**config.mk**
```make
export PLATFORM = asap7
export DESIGN_NAME = bcd_counter_bank
export DESIGN_NICKNAME = d
export VERILOG_FILES = /design/src/rtl/bcd_counter_pkg.sv /design/src/rtl/bcd_digit_add.sv /design/src/rtl/bcd_counter_bank.sv
export SDC_FILE = /design/constraint.sdc
export NUM_CORES = 1
export LEC_CHECK = 0
export ABC_AREA = 1
export BUFFER_PORTS_ARGS = -buffer_cell BUFx2_ASAP7_75t_R
export CORE_AREA = 3 3 16.3 16.5
export CORNER = TC
export CTS_BUF_LIST = BUFx8_ASAP7_75t_R
export CTS_CLUSTER_SIZE = 25
export DETAILED_ROUTE_END_ITERATION = 8
export DIE_AREA = 0 0 19.3 19.5
export SLEW_MARGIN = 5
export SYNTH_ARGS = -nofsm -noshare
export SYNTH_HDL_FRONTEND = slang
export SYNTH_SLANG_ARGS = --single-unit
```
**constraint.sdc**
```tcl
# times in ps, capacitances in fF
create_clock -name clk -period 390 [get_ports clk]
set_input_delay 0 -clock clk [delete_from_list [all_inputs] [get_ports clk]]
set_output_delay 0 -clock clk [all_outputs]
set_load 2 [all_outputs]
```
**src/rtl/bcd_counter_pkg.sv**
```systemverilog
// bcd_counter_pkg
//   Shared constants and types for the BCD counter bank.
//   DIGIT_W    : bits per BCD digit
//   BCD_MAX    : largest legal digit value
//   MAX_DIGITS : largest supported bank width (ripple must fit the inc->ref window)
//   state_t    : ripple controller states
package bcd_counter_pkg;

    localparam int DIGIT_W    = 4;
    localparam int BCD_MAX    = 9;
    localparam int MAX_DIGITS = 16;

    typedef enum logic {
        ST_IDLE   = 1'b0,
        ST_RIPPLE = 1'b1
    } state_t;

endpackage

```
**src/rtl/bcd_digit_add.sv**
```systemverilog
// bcd_digit_add
//   Combinational single-digit BCD adder: digit + add bit + carry-in.
//   Ports:
//     i_digit  : current BCD digit (0..9)
//     i_add    : add-one request for this digit
//     i_carry  : carry from the digit below
//     o_digit  : resulting BCD digit
//     o_carry  : carry into the digit above
module bcd_digit_add
    import bcd_counter_pkg::*;
(
    input  logic [DIGIT_W-1:0] i_digit,
    input  logic               i_add,
    input  logic               i_carry,
    output logic [DIGIT_W-1:0] o_digit,
    output logic               o_carry
);

    logic [DIGIT_W:0] w_sum;

    always_comb begin
        w_sum   = {1'b0, i_digit} + {{DIGIT_W{1'b0}}, i_add} + {{DIGIT_W{1'b0}}, i_carry};
        o_digit = w_sum[DIGIT_W-1:0];
        o_carry = 1'b0;
        if (w_sum > (DIGIT_W+1)'(BCD_MAX)) begin
            o_digit = DIGIT_W'(w_sum - (DIGIT_W+1)'(BCD_MAX + 1));
            o_carry = 1'b1;
        end
    end

endmodule

```
**src/rtl/bcd_counter_bank.sv**
```systemverilog
// bcd_counter_bank
//   Bank of DIGITS BCD digits. An inc_clk pulse adds 1 to every digit whose
//   trigger bit is set; carries ripple one digit per clock through a single
//   shared digit adder. A ref_clk pulse copies the working digits into the
//   display register; a refresh that arrives mid-ripple is held and applied
//   in the first idle cycle so partial results are never shown.
//   Optional feature: define BCD_OVERFLOW_EN for a sticky overflow flag.
//   Ports:
//     clk, reset  : clock, synchronous active-high reset
//     inc_clk     : one-cycle increment request (ignored while busy)
//     ref_clk     : one-cycle refresh request
//     trigger     : per-digit add mask, sampled with inc_clk
//     digits_out  : latched display value, digit k at [4k+3:4k]
//     disp_stb    : pulse in the cycle digits_out shows a new latch
//     busy        : carry ripple in progress
//     overflow    : sticky carry-out of the top digit (0 without the macro)
//   DIGITS must be in 1..MAX_DIGITS.
module bcd_counter_bank
    import bcd_counter_pkg::*;
#(
    parameter int DIGITS = 6
) (
    input  logic                      clk,
    input  logic                      reset,
    input  logic                      inc_clk,
    input  logic                      ref_clk,
    input  logic [DIGITS-1:0]         trigger,
    output logic [DIGIT_W*DIGITS-1:0] digits_out,
    output logic                      disp_stb,
    output logic                      busy,
    output logic                      overflow
);

    localparam int               IDX_W    = (DIGITS > 1) ? $clog2(DIGITS) : 1;
    localparam logic [IDX_W-1:0] LAST_IDX = IDX_W'(DIGITS - 1);

    state_t                          r_state;
    state_t                          w_state_nxt;
    logic [DIGITS-1:0][DIGIT_W-1:0]  r_cnt;
    logic [DIGITS-1:0][DIGIT_W-1:0]  r_disp;
    logic [DIGITS-1:0]               r_pend;
    logic                            r_carry;
    logic [IDX_W-1:0]                r_idx;
    logic                            r_ref_pend;
    logic                            r_disp_stb;

    logic                            w_last;
    logic                            w_start;
    logic                            w_latch;
    logic [DIGIT_W-1:0]              w_digit;
    logic                            w_carry;

    assign w_last  = (r_idx == LAST_IDX);
    assign w_start = (r_state == ST_IDLE) && inc_clk;
    // A deferred refresh is served on the first idle cycle; when inc_clk
    // coincides, the pre-increment value is latched since cnt is not yet touched.
    assign w_latch = (r_state == ST_IDLE) && (ref_clk || r_ref_pend);

    always_ff @(posedge clk) begin
        if (reset) r_state <= ST_IDLE;
        else       r_state <= w_state_nxt;
    end

    always_comb begin
        w_state_nxt = r_state;
        case (r_state)
            ST_IDLE:   if (inc_clk) w_state_nxt = ST_RIPPLE;
            ST_RIPPLE: if (w_last)  w_state_nxt = ST_IDLE;
            default:   w_state_nxt = ST_IDLE;
        endcase
    end

    // One adder shared by all digits, steered by the ripple index.
    bcd_digit_add u_add (
        .i_digit (r_cnt[r_idx]),
        .i_add   (r_pend[r_idx]),
        .i_carry (r_carry),
        .o_digit (w_digit),
        .o_carry (w_carry)
    );

    always_ff @(posedge clk) begin
        if (reset) begin
            r_cnt   <= '0;
            r_pend  <= '0;
            r_carry <= 1'b0;
            r_idx   <= '0;
        end else if (w_start) begin
            r_pend  <= trigger;
            r_carry <= 1'b0;
            r_idx   <= '0;
        end else if (r_state == ST_RIPPLE) begin
            r_cnt[r_idx] <= w_digit;
            r_carry      <= w_carry;
            if (!w_last) r_idx <= r_idx + 1'b1;
        end
    end

    always_ff @(posedge clk) begin
        if (reset) begin
            r_disp     <= '0;
            r_disp_stb <= 1'b0;
            r_ref_pend <= 1'b0;
        end else begin
            r_disp_stb <= w_latch;
            if (w_latch) r_disp <= r_cnt;
            if ((r_state == ST_RIPPLE) && ref_clk) r_ref_pend <= 1'b1;
            else if (w_latch)                      r_ref_pend <= 1'b0;
        end
    end

`ifdef BCD_OVERFLOW_EN
    logic r_overflow;

    always_ff @(posedge clk) begin
        if (reset)                                            r_overflow <= 1'b0;
        else if ((r_state == ST_RIPPLE) && w_last && w_carry) r_overflow <= 1'b1;
    end

    assign overflow = r_overflow;
`else
    assign overflow = 1'b0;
`endif

    assign digits_out = r_disp;
    assign disp_stb   = r_disp_stb;
    assign busy       = (r_state == ST_RIPPLE);

endmodule
```
== After elaboration in Yosys (flattened, before gate mapping) ==
Index checks and enable logic that the tools add are counted.

* Equal/unequal tests: 1
* Bitwise gates (word level): 3
* $add $sub $neg: 4
* $lt $le $gt $ge: 3
* Multiplexer cells: 14
* Reductions and logical operators: 9

{| class="wikitable"
|+ Operator list
! cell !! number
|-
| bitwise mux 24 bit || 1
|-
| binary-select mux 4 bit (select 3 bit) || 1
|-
| demux 4 bit (select 3 bit) || 1
|-
| two-way mux 4 bit || 3
|-
| two-way mux 1 bit || 6
|-
| adder 4 x 1 -> 5 bit || 1
|-
| adder 5 x 1 -> 5 bit || 1
|-
| > comparator 5 x 4 -> 1 bit, second input constant || 1
|-
| logical AND 1 bit || 4
|-
| < comparator 3 x 4 -> 1 bit, second input constant || 1
|-
| AND reduction 2 bit || 2
|-
| subtractor 4 bit, second input constant || 1
|-
| adder 3 x 1 -> 3 bit, second input constant || 1
|-
| binary-select mux 1 bit (select 3 bit) || 1
|-
| == test 3 bit, second input constant || 1
|-
| >= comparator 3 x 1 -> 1 bit, second input constant || 1
|-
| inverter 1 bit || 3
|-
| case mux 1 bit (2 select lines) || 1
|-
| nonzero test 2 bit || 1
|-
| OR reduction 2 bit || 1
|-
| logical OR 1 bit || 1
|}

* Input bits: 10
* Bits in registers: 61

== Depth between registers and ports, before layout ==
Gate-level depths: netlist (run 1).

* Word-level depth: 7
* Depth in mapped cells: 15
* Mapped depth without buffers: 14

== Modules after synthesis ==
Synthesis (run 1) repeated with hierarchy kept, for this count alone.

* Cells, all modules: 397
* Area total of the unflattened synthesis: 49.995 µm²

{| class="wikitable"
|+ Modules (own cells, without submodules)
! module !! cells an instance !! area each (µm²) !! times used
|-
| bcd_counter_bank || 377 || 47.939 || 1
|-
| bcd_digit_add || 20 || 2.056 || 1
|}

== Worst setup path after synthesis (run 1) ==
No wires, ideal clock.

* Kind: flip-flop to flip-flop
* From: register r_idx[0]
* To: register r_cnt[10] (netlist bit)
* Data arrival time: 358.9 ps
* Stages on the path, launching flop included: 13
* Setup slack: 9.8 ps
* Buffers on the path: 1
* Library setup time: 21.3 ps
* Cells stage by stage: DFFHQNx1 > BUFx6f > NOR2x1 > AO22x1 > AO221x1 > AO21x1 > FAx1 > INVx1 > OAI21x1 > NOR2x2 > NAND2x2 > OAI21x1 > AOI21x1

* Word-level cells in the longest chain between the ends: 7
* Elaborated cells on any way between the ends: 15
* Those cells by class: add/sub: 3; order compare: 3; mux: 8; reduce/logical: 1

{| class="wikitable"
|+ RTL lines
! element !! line !! source
|-
| from (decl) || bcd_counter_bank.sv:43 || <nowiki>logic [IDX_W-1:0] r_idx;</nowiki>
|-
| from (signal assigned) || bcd_counter_bank.sv:95 || <nowiki>if (!w_last) r_idx <= r_idx + 1'b1;</nowiki>
|-
| binary-select mux 4 bit (select 3 bit) or binary-select mux 1 bit (select 3 bit) (tied branches) || bcd_counter_bank.sv:75, bcd_counter_bank.sv:76 ||
|-
| two-way mux 4 bit (implied by the code) or two-way mux 1 bit (tied branches) || bcd_counter_bank.sv:75, bcd_counter_bank.sv:76 ||
|-
| adder 4 x 1 -> 5 bit || bcd_digit_add.sv:22 || <nowiki>w_sum = {1'b0, i_digit} + {{DIGIT_W{1'b0}}, i_add} + {{DIGIT_W{1'b0}}, i_carry};</nowiki>
|-
| adder 5 x 1 -> 5 bit || bcd_digit_add.sv:22 ||
|-
| subtractor 4 bit or > comparator 5 x 4 -> 1 bit (tied branches) || bcd_digit_add.sv:26, bcd_digit_add.sv:25 ||
|-
| two-way mux 4 bit || bcd_digit_add.sv:25 || <nowiki>if (w_sum > (DIGIT_W+1)'(BCD_MAX)) begin</nowiki>
|-
| bitwise mux 24 bit (*) || bcd_counter_bank.sv:93 || <nowiki>r_cnt[r_idx] <= w_digit;</nowiki>
|-
| to (signal, indexed assignment) || bcd_counter_bank.sv:93 ||
|-
| to (decl) || bcd_counter_bank.sv:39 || <nowiki>logic [DIGITS-1:0][DIGIT_W-1:0] r_cnt;</nowiki>
|}

Mark *: on every way between the ends. The rest lies on a longest branch, timed or not. The select of a mux whose other input is x is not followed.
A chain may end at the register's enable or synchronous reset.

== Worst setup path after layout (run 1) ==
* From: register r_idx[1]
* To: register r_cnt[6] (netlist bit)

The elaborated chain is that of the path after synthesis.

==> results of run 1 <==
## placed cells by master (no fill, tap or decap)
cell       n
NOR2x2     4
INVx4      2
AO21x1    30
BUFx6f     2
BUFx3      8
INVx3      2
OAI21x1    7
NAND2x2    2
TIELOx1    1
AND3x1     8
INVx1     71
INVx2      3
AOI211x1   1
AND2x2     7
NAND2x1   42
DFFHQNx1  61
BUFx8     11
INVx6      1
AOI22x1    1
AO221x1    2
OA21x2    14
NOR3x1     1
OA211x2   26
FAx1       1
AO22x1     2
NOR2x1    13
OR3x1      1
AOI21x1   33
BUFx2     50
## flip-flops by register name (all words and copies together) (netlist names)
signal / cells
busy: 1
digits_out: 24
disp_stb: 1
r_carry: 1
r_cnt: 24
r_idx: 3
r_pend: 6
r_ref_pend: 1
## metal layers
metal | part of all wire | global-route usage
M2 | 0.40 | 0.0640
M3 | 0.48 | 0.0585
M4 | 0.066 | 0.00825
M5 | 0.054 | 0.0157
M6 | 0 | 0
M7 | 0 | 0
## where the power goes
group,internal [mW],switching (mW),leakage (nW)
Sequential,0.200,0.00707,13.6
Combinational,0.0336,0.0430,28.1
Clock,0.0985,0.0697,2.91
Total,0.332,0.120,44.6
## through the flow
step	std cells	hold slack [ps]	setup WS [ps]
2_1_floorplan	348	10.8	9.83
3_3_place_gp	474	27.7	5.06
3_5_place_dp	474	27.8	-0.441
4_1_cts	504	3.19	2.38
5_1_grt	505	4.06	0.597
6_report	505	5.42	15.9
## final timing paths
kind	start	end	slack [ps]	cells after the start
setup / recovery	r_idx[1]	r_cnt[6]	16	12
hold / removal	trigger[3]	r_pend[3]	5	4
setup reg to reg	r_idx[1]	r_cnt[6]	16	12
hold reg to reg	r_cnt[0]	r_cnt[0]	53	1
## synth_stat cells (all sizes together)
cell type,instances
INV,75
DFFHQN,61
NAND2,44
AOI21,33
AO21,30
OA211,26
NOR2,17
BUF,16
OA21,14
AND3,8
AND2,7
OAI21,7
AO221,2
AO22,2
AOI211,1
AOI22,1
FA,1
NOR3,1
OR3,1
TIELO,1
## timing repair
action | 4_1_cts | 5_1_grt
setup buffers | 0 | 1
gates resized for setup | 0 | 0
hold endpoints to repair | 8 | 0
setup endpoints to repair | 0 | 11
hold buffers | 15 | 0
## area by class of cell
type / instances / area, µm²
Tie cell: 1 / 0.0437
Fill cell: 843 / 124
Sequential cell: 61 / 17.8
Tap cell: 98 / 2.86
Clock buffer: 11 / 1.92
Timing Repair Buffer: 60 / 4.64
Multi-Input combinational cell: 195 / 20.1
Inverter: 75 / 3.44
Clock inverter: 4 / 0.277
## critical path, stage by stage, from the launching register on
cell	delay [ps]
DFFHQNx1	70
INVx6	19
NOR2x1	17
AO22x1	30
AO221x1	31
AO21x1	27
FAx1	25
INVx1	24
OAI21x1	19
NOR2x2	24
NAND2x2	19
OAI21x1	33
AOI21x1	19
## cells by family (layout without fill, tap and decap cells)
group,after synthesis,after routing,synth area share
other,1,1,0.00102
buffers and inverters,91,150,0.117
and+or+nand+nor,78,78,0.169
AOI/OAI and AO/OA,116,116,0.294
DFF,61,61,0.414
adders and majority gates,1,1,0.00476
==> impl_metrics.json, run 1 <==
{
  "total_power_mw": 0.452,
  "fin_skew_ps": 2.77,
  "min_path_type": "in -> reg",
  "cts_max_level": 3,
  "port_buffers": 35,
  "ys.warnings.count": 1,
  "drtIter0Drc": 81,
  "wire_per_inst_um": 1.79,
  "power.leakage_nw": 44.6,
  "first_pass_iters": 4,
  "rsz0062_at_grt": "no",
  "ant_nets": 0,
  "setup-tns-final_ps": 0,
  "gp_congestion": 0.528,
  "synth_cell_types": 28,
  "synth_seq_cells": 61,
  "finalHoldViolCount": 0,
  "drv_cap": 0,
  "cp_max_fo": 6,
  "grt_pass1_wl_um": 1440,
  "utilization": 0.292,
  "post-route-period-util": 0.959,
  "min_period_ps": 374,
  "die_h_um": 19.5,
  "status": "finished clean",
  "syn_area_per_cell_um2": 0.123,
  "worstPathRequired_ps": 428,
  "vias": 2948,
  "nets": 414,
  "clk_pin_slew_ps": 14,
  "die_area_um2": 376,
  "synth_nets": 359,
  "placed_cell_area_um2": 47.7,
  "start_util": 0.245,
  "max_freq_mhz": 2670,
  "wl_um": 903,
  "synth.top_cell.area_share": 0.414,
  "ys_seq_area_frac": 0.414,
  "drive_above_1_share": 0.324,
  "numClockSinks": 61,
  "m2_length_um": 358,
  "grtUsageTotal": 0.0301,
  "tightest_slew_ps": 178,
  "grt_pass1_vias": 2880,
  "ir_worst_vdd_mv": 2.05,
  "coreArea_um2": 175,
  "drv_slew": 0,
  "wl_m3_um": 435,
  "clockRootBuffer": "BUFx8",
  "die_width_um": 19.3,
  "power.density_nw_per_um2": 8860,
  "dpl.hpwl_um": 723,
  "syn_inst": 348,
  "cts_tree": "built",
  "critPathKind": "reg -> reg",
  "overflow": 0,
  "cp-end-kind": "flip-flop",
  "pin_count": 37,
  "clockBufferDepth": 2,
  "wl_m4_um": 60,
  "fp-row-count": 49,
  "netlist_area_um2": 42.9,
  "numCtsBuffers": 9,
  "setup_viol": 0,
  "vias_per_cell": 5.84,
  "crit_path_start_kind": "flip-flop",
  "syn2layout_area_growth_pct": 18.9,
  "drc": 0,
  "antenna_cells": 0,
  "maxSlewHeadroom": 0.444,
  "grt_max_degree": 41,
  "crit_arrival_ps": 413,
  "clkLatencyLatePin_ps": 52,
  "yosys.area.top_type": "DFFHQNx1",
  "postLayoutCellArea_um2": 51.0,
  "synth_area_leaders": "DFFHQNx1 (41%), AOI21x1 (9.0%), NAND2x1 (8.6%)"
}
(Power assumes the default switching activity.)
==> run 2: changes to the inputs <==
--- a/config.mk
+++ b/config.mk
@@ -7,12 +7,14 @@
 export LEC_CHECK = 0
 export ABC_AREA = 1
 export BUFFER_PORTS_ARGS = -buffer_cell BUFx2_ASAP7_75t_R
+export CAP_MARGIN = 20
 export CORE_AREA = 3 3 16.3 16.5
 export CORNER = TC
 export CTS_BUF_LIST = BUFx8_ASAP7_75t_R
 export CTS_CLUSTER_SIZE = 25
 export DETAILED_ROUTE_END_ITERATION = 8
 export DIE_AREA = 0 0 19.3 19.5
+export GPL_ROUTABILITY_DRIVEN = 0
 export SLEW_MARGIN = 5
 export SYNTH_ARGS = -nofsm -noshare
 export SYNTH_HDL_FRONTEND = slang
==> constraint.sdc (replaced) <==
# times in ps, capacitances in fF
create_clock -name clk -period 440 [get_ports clk]
set_input_delay 0 -clock clk [delete_from_list [all_inputs] [get_ports clk]]
set_output_delay 0 -clock clk [all_outputs]
set_load 2 [all_outputs]
==> impl_metrics.json, run 2 (synthesized netlist as in run 1, its figures left out) <==
{
  "min_path_type": "in -> reg",
  "grt_pass1_vias": 2910,
  "rr_startpoint": "r_idx[1]",
  "vias_per_cell": 5.91,
  "min_period_ps": 413,
  "antenna_cells": 0,
  "layout_commonest_cell": "INVx1",
  "numCtsBuffers": 9,
  "coreArea_um2": 175,
  "nets": 410,
  "cts_tree": "built",
  "setup-tns-final_ps": 0,
  "drv_slew": 0,
  "cp-end-kind": "flip-flop",
  "cp_max_fo": 6,
  "post-route-period-util": 0.938,
  "setup_viol": 0,
  "hold_buffers": 14,
  "grt_pass1_wl_um": 1420,
  "rsz0062_at_grt": "no",
  "die_area_um2": 376,
  "total_power_mw": 0.401,
  "wl_um": 899,
  "cts_max_level": 3,
  "worstPathRequired_ps": 479,
  "power.density_nw_per_um2": 7920,
  "drtIter0Drc": 86,
  "grtUsageTotal": 0.0294,
  "finalHoldViolCount": 0,
  "crit_path_start_kind": "flip-flop",
  "die_width_um": 19.3,
  "ant_nets": 0,
  "drc": 0,
  "wire_per_inst_um": 1.79,
  "tightest_slew_ps": 182,
  "numClockSinks": 61,
  "fin_skew_ps": 3.29,
  "maxSlewHeadroom": 0.432,
  "whs_endpoint": "r_ref_pend",
  "start_util": 0.245,
  "vias": 2960,
  "overflow": 0,
  "clockBufferDepth": 2,
  "critPathKind": "reg -> reg",
  "crit_arrival_ps": 451,
  "hold_ws_ps": 0.997,
  "clockRootBuffer": "BUFx8",
  "dpl.hpwl_um": 709,
  "port_buffers": 35,
  "max_freq_mhz": 2420,
  "r2r_cells": 8,
  "cts_resized": 0,
  "min_path_cells": 5,
  "timing.final.ws_setup_ps": 27.3,
  "drv_cap": 0,
  "syn2layout_area_growth_pct": 18.0,
  "first_pass_iters": 2,
  "status": "finished clean",
  "die_h_um": 19.5,
  "grt_max_degree": 43,
  "dp_slack_ps": 28.4,
  "clk_pin_slew_ps": 15,
  "pin_count": 37,
  "postCtsSetupBuffers": 0,
  "clkLatencyLatePin_ps": 53,
  "reg2reg_slack_ps": 27,
  "fp-row-count": 49,
  "ir_worst_vdd_mv": 1.70,
  "timing.rr.end": "r_cnt[4]",
  "power.leakage_nw": 44.0,
  "drive_above_1_share": 0.313,
  "hp-start": "ref_clk",
  "final_cell_mix": "INVx1 (73), DFFHQNx1 (61), BUFx2 (49), NAND2x1 (42), AOI21x1 (33)"
}
==> run 2: routing by layer <==
layer	vias up	global-route usage	wire length [µm]
M4	35	0.00836	60
M3	121	0.0602	447
M1	1213	-	-
M6	0	0	0
M7	-	0	0
M5	0	0.0155	46
M2	1591	0.0586	344
==> run 2: area by class of cell <==
| cell class | instances | area, µm² |
|---|---|---|
| tap | 98 | 2.86 |
| clock buffer | 12 | 2.10 |
| tie | 1 | 0.0437 |
| clock inverter | 3 | 0.146 |
| sequential | 61 | 17.8 |
| timing repair buffer | 56 | 4.18 |
| fill | 823 | 124 |
| multi-input combinational | 195 | 20.1 |
| inverter | 75 | 3.44 |
==> run 2: metrics by stage <==
stage / std cells / area [µm²] / utilization
finish: 501 / 50.6 / 0.289
floorplan: 348 / 42.9 / -
global placement: 472 / 47.4 / 0.271
CTS: 501 / 50.6 / 0.289
detailed placement: 472 / 47.4 / 0.271
global route: 501 / 50.6 / 0.289
==> run 2: worst max-delay path, cell delays in order, from the launching register on <==
cell      delay [ps]
DFFHQNx1          79
INVx6             21
NOR2x1            25
AO22x1            36
AO221x1           31
AO21x1            27
FAx1             118
AO21x1            45
AOI21x1           14
==> run 2: how the worst max path moves through the flow <==
stage	from	to	slack [ps]	cells past startpoint
2_1_floorplan	r_idx[0]	r_cnt[10]	60	12
3_3_place_gp	r_idx[1]	r_cnt[0]	38	8
5_1_grt	r_idx[1]	r_cnt[4]	12	8
6_report	r_idx[1]	r_cnt[4]	27	8
4_1_cts	r_idx[1]	r_cnt[4]	31	8
3_5_place_dp	r_idx[1]	r_cnt[20]	28	8
==> run 2: power breakdown <==
| part | total [mW] | switching [mW] | internal, mW |
|---|---|---|---|
| clock network | 0.151 | 0.0581 | 0.0931 |
| registers | 0.184 | 0.00646 | 0.178 |
| logic | 0.0657 | 0.0376 | 0.0281 |
==> run 3: changes to the inputs <==
--- a/config.mk
+++ b/config.mk
@@ -8,12 +8,12 @@
 export ABC_AREA = 1
 export BUFFER_PORTS_ARGS = -buffer_cell BUFx2_ASAP7_75t_R
 export CAP_MARGIN = 20
-export CORE_AREA = 3 3 16.3 16.5
+export CORE_AREA = 1 1 12.2 12.4
 export CORNER = TC
 export CTS_BUF_LIST = BUFx8_ASAP7_75t_R
 export CTS_CLUSTER_SIZE = 25
 export DETAILED_ROUTE_END_ITERATION = 8
-export DIE_AREA = 0 0 19.3 19.5
+export DIE_AREA = 0 0 13.2 13.4
 export GPL_ROUTABILITY_DRIVEN = 0
 export SLEW_MARGIN = 5
 export SYNTH_ARGS = -nofsm -noshare
==> impl_metrics.json, run 3 (synthesized netlist as in run 1, its figures left out) <==
{
  "status": "finished clean",
  "grt_pass1_vias": 2744,
  "vias": 2919,
  "fp-row-count": 41,
  "die_h_um": 13.4,
  "nFillCells": 628,
  "dpl.hpwl_um": 611,
  "total_power_mw": 0.385,
  "start_util": 0.349,
  "numClockSinks": 61,
  "antenna_cells": 0,
  "cp_max_fo": 6,
  "crit_path_start_kind": "flip-flop",
  "drtIter0Drc": 32,
  "drv_cap": 0,
  "setup-tns-final_ps": 0,
  "rsz0062_at_grt": "no",
  "worstPathRequired_ps": 478,
  "finalHoldViolCount": 0,
  "drive_above_1_share": 0.307,
  "port_buffers": 35,
  "power.density_nw_per_um2": 7750,
  "critPathKind": "reg -> reg",
  "max_freq_mhz": 2410,
  "final_cell_mix": "INVx1 (74), DFFHQNx1 (61), BUFx2 (50), NAND2x1 (42), AOI21x1 (33)",
  "cts_tree": "built",
  "layout_commonest_cell": "INVx1",
  "tightest_slew_ps": 188,
  "die_width_um": 13.2,
  "grt_pass1_wl_um": 1320,
  "power.leakage_nw": 43.1,
  "syn2layout_area_growth_pct": 15.9,
  "min_path_type": "in -> reg",
  "die_area_um2": 177,
  "reg2reg_slack_ps": 24,
  "cts_max_level": 3,
  "drv_slew": 0,
  "min_period_ps": 416,
  "overflow": 0,
  "numCtsBuffers": 9,
  "wl_um": 807,
  "post-route-period-util": 0.945,
  "drc": 0,
  "wire_per_inst_um": 1.67,
  "clk_pin_slew_ps": 14,
  "pin_count": 37,
  "clockBufferDepth": 2,
  "coreArea_um2": 123,
  "cts_resized": 0,
  "clkLatencyLatePin_ps": 52,
  "first_pass_iters": 2,
  "nets": 408,
  "maxSlewHeadroom": 0.413,
  "grtUsageTotal": 0.0593,
  "cp-end-kind": "flip-flop",
  "clockRootBuffer": "BUFx8",
  "ir_worst_vdd_mv": 4.27,
  "fin_skew_ps": 2.62,
  "setup_viol": 0,
  "vias_per_cell": 6.04,
  "crit_arrival_ps": 454,
  "ant_nets": 0,
  "grt_max_degree": 50
}
run 3: cell count changes in the layout (fill, tap and decap cells not counted), sizes merged:
cell	previous run	this run
INV	78	80
BUF	68	64
run 3: path summary, 6_finish.rpt:
kind               from   endpoint  depth (start not counted)
max            r_idx[1]  r_cnt[20]                          8
min          trigger[1]  r_pend[1]                          4
max reg2reg    r_idx[1]  r_cnt[20]                          8
min reg2reg   r_cnt[12]  r_cnt[12]                          1
run 3: what timing repair did:
action | CTS | global route
endpoints found under the setup margin | 0 | 0
hold buffers | 15 | 0
endpoints found under the hold margin | 8 | 0
setup buffers | 0 | 0
run 3: per-layer routing:
layer,up-vias,wire (µm),track usage
M4,31,51,0.0178
M5,0,30,0.0251
M1,1209,-,-
M3,106,376,0.109
M7,-,0,0
M2,1573,348,0.140
M6,0,0,0
run 3: worst max-delay path, stage by stage, from the launching register on:
cell and delay [ps]:
DFFHQNx1 81, INVx6 22, NOR2x1 25, AO22x1 36
AO221x1 30, AO21x1 27, FAx1 120, AO21x1 46
AOI21x1 14
run 3: through the flow:
| stage | worst slack, ps | instance area, µm² | utilization | cells | hold slack (ps) |
|---|---|---|---|---|---|
| 6_report | 24.3 | 49.7 | 0.404 | 483 | 7.12 |
| 5_1_grt | 11.3 | 49.7 | 0.404 | 483 | 4.86 |
| 4_1_cts | 26.1 | 49.7 | 0.404 | 483 | 5.21 |
| 3_5_place_dp | 23.6 | 46.6 | 0.379 | 453 | 27.7 |
| 3_3_place_gp | 29.0 | 46.6 | 0.379 | 453 | 27.6 |
| 2_1_floorplan | 59.8 | 42.9 | - | 348 | 10.8 |
run 3: cell type report:
type | count | area, µm² | area share
Inverter | 75 | 3.44 | 0.0692
Multi-Input combinational cell | 195 | 20.1 | 0.404
Tap cell | 82 | 2.39 | 0.0481
Timing Repair Buffer | 54 | 3.99 | 0.0803
Tie cell | 1 | 0.0437 | 0.000880
Clock buffer | 10 | 1.75 | 0.0352
Clock inverter | 5 | 0.248 | 0.00498
Sequential cell | 61 | 17.8 | 0.358
run 3: report_power, final:
part | internal [mW] | switching, mW | total, mW
Clock | 0.0789 | 0.0574 | 0.136
Sequential | 0.178 | 0.00652 | 0.184
Combinational | 0.0281 | 0.0369 | 0.0650
Total | 0.285 | 0.101 | 0.385
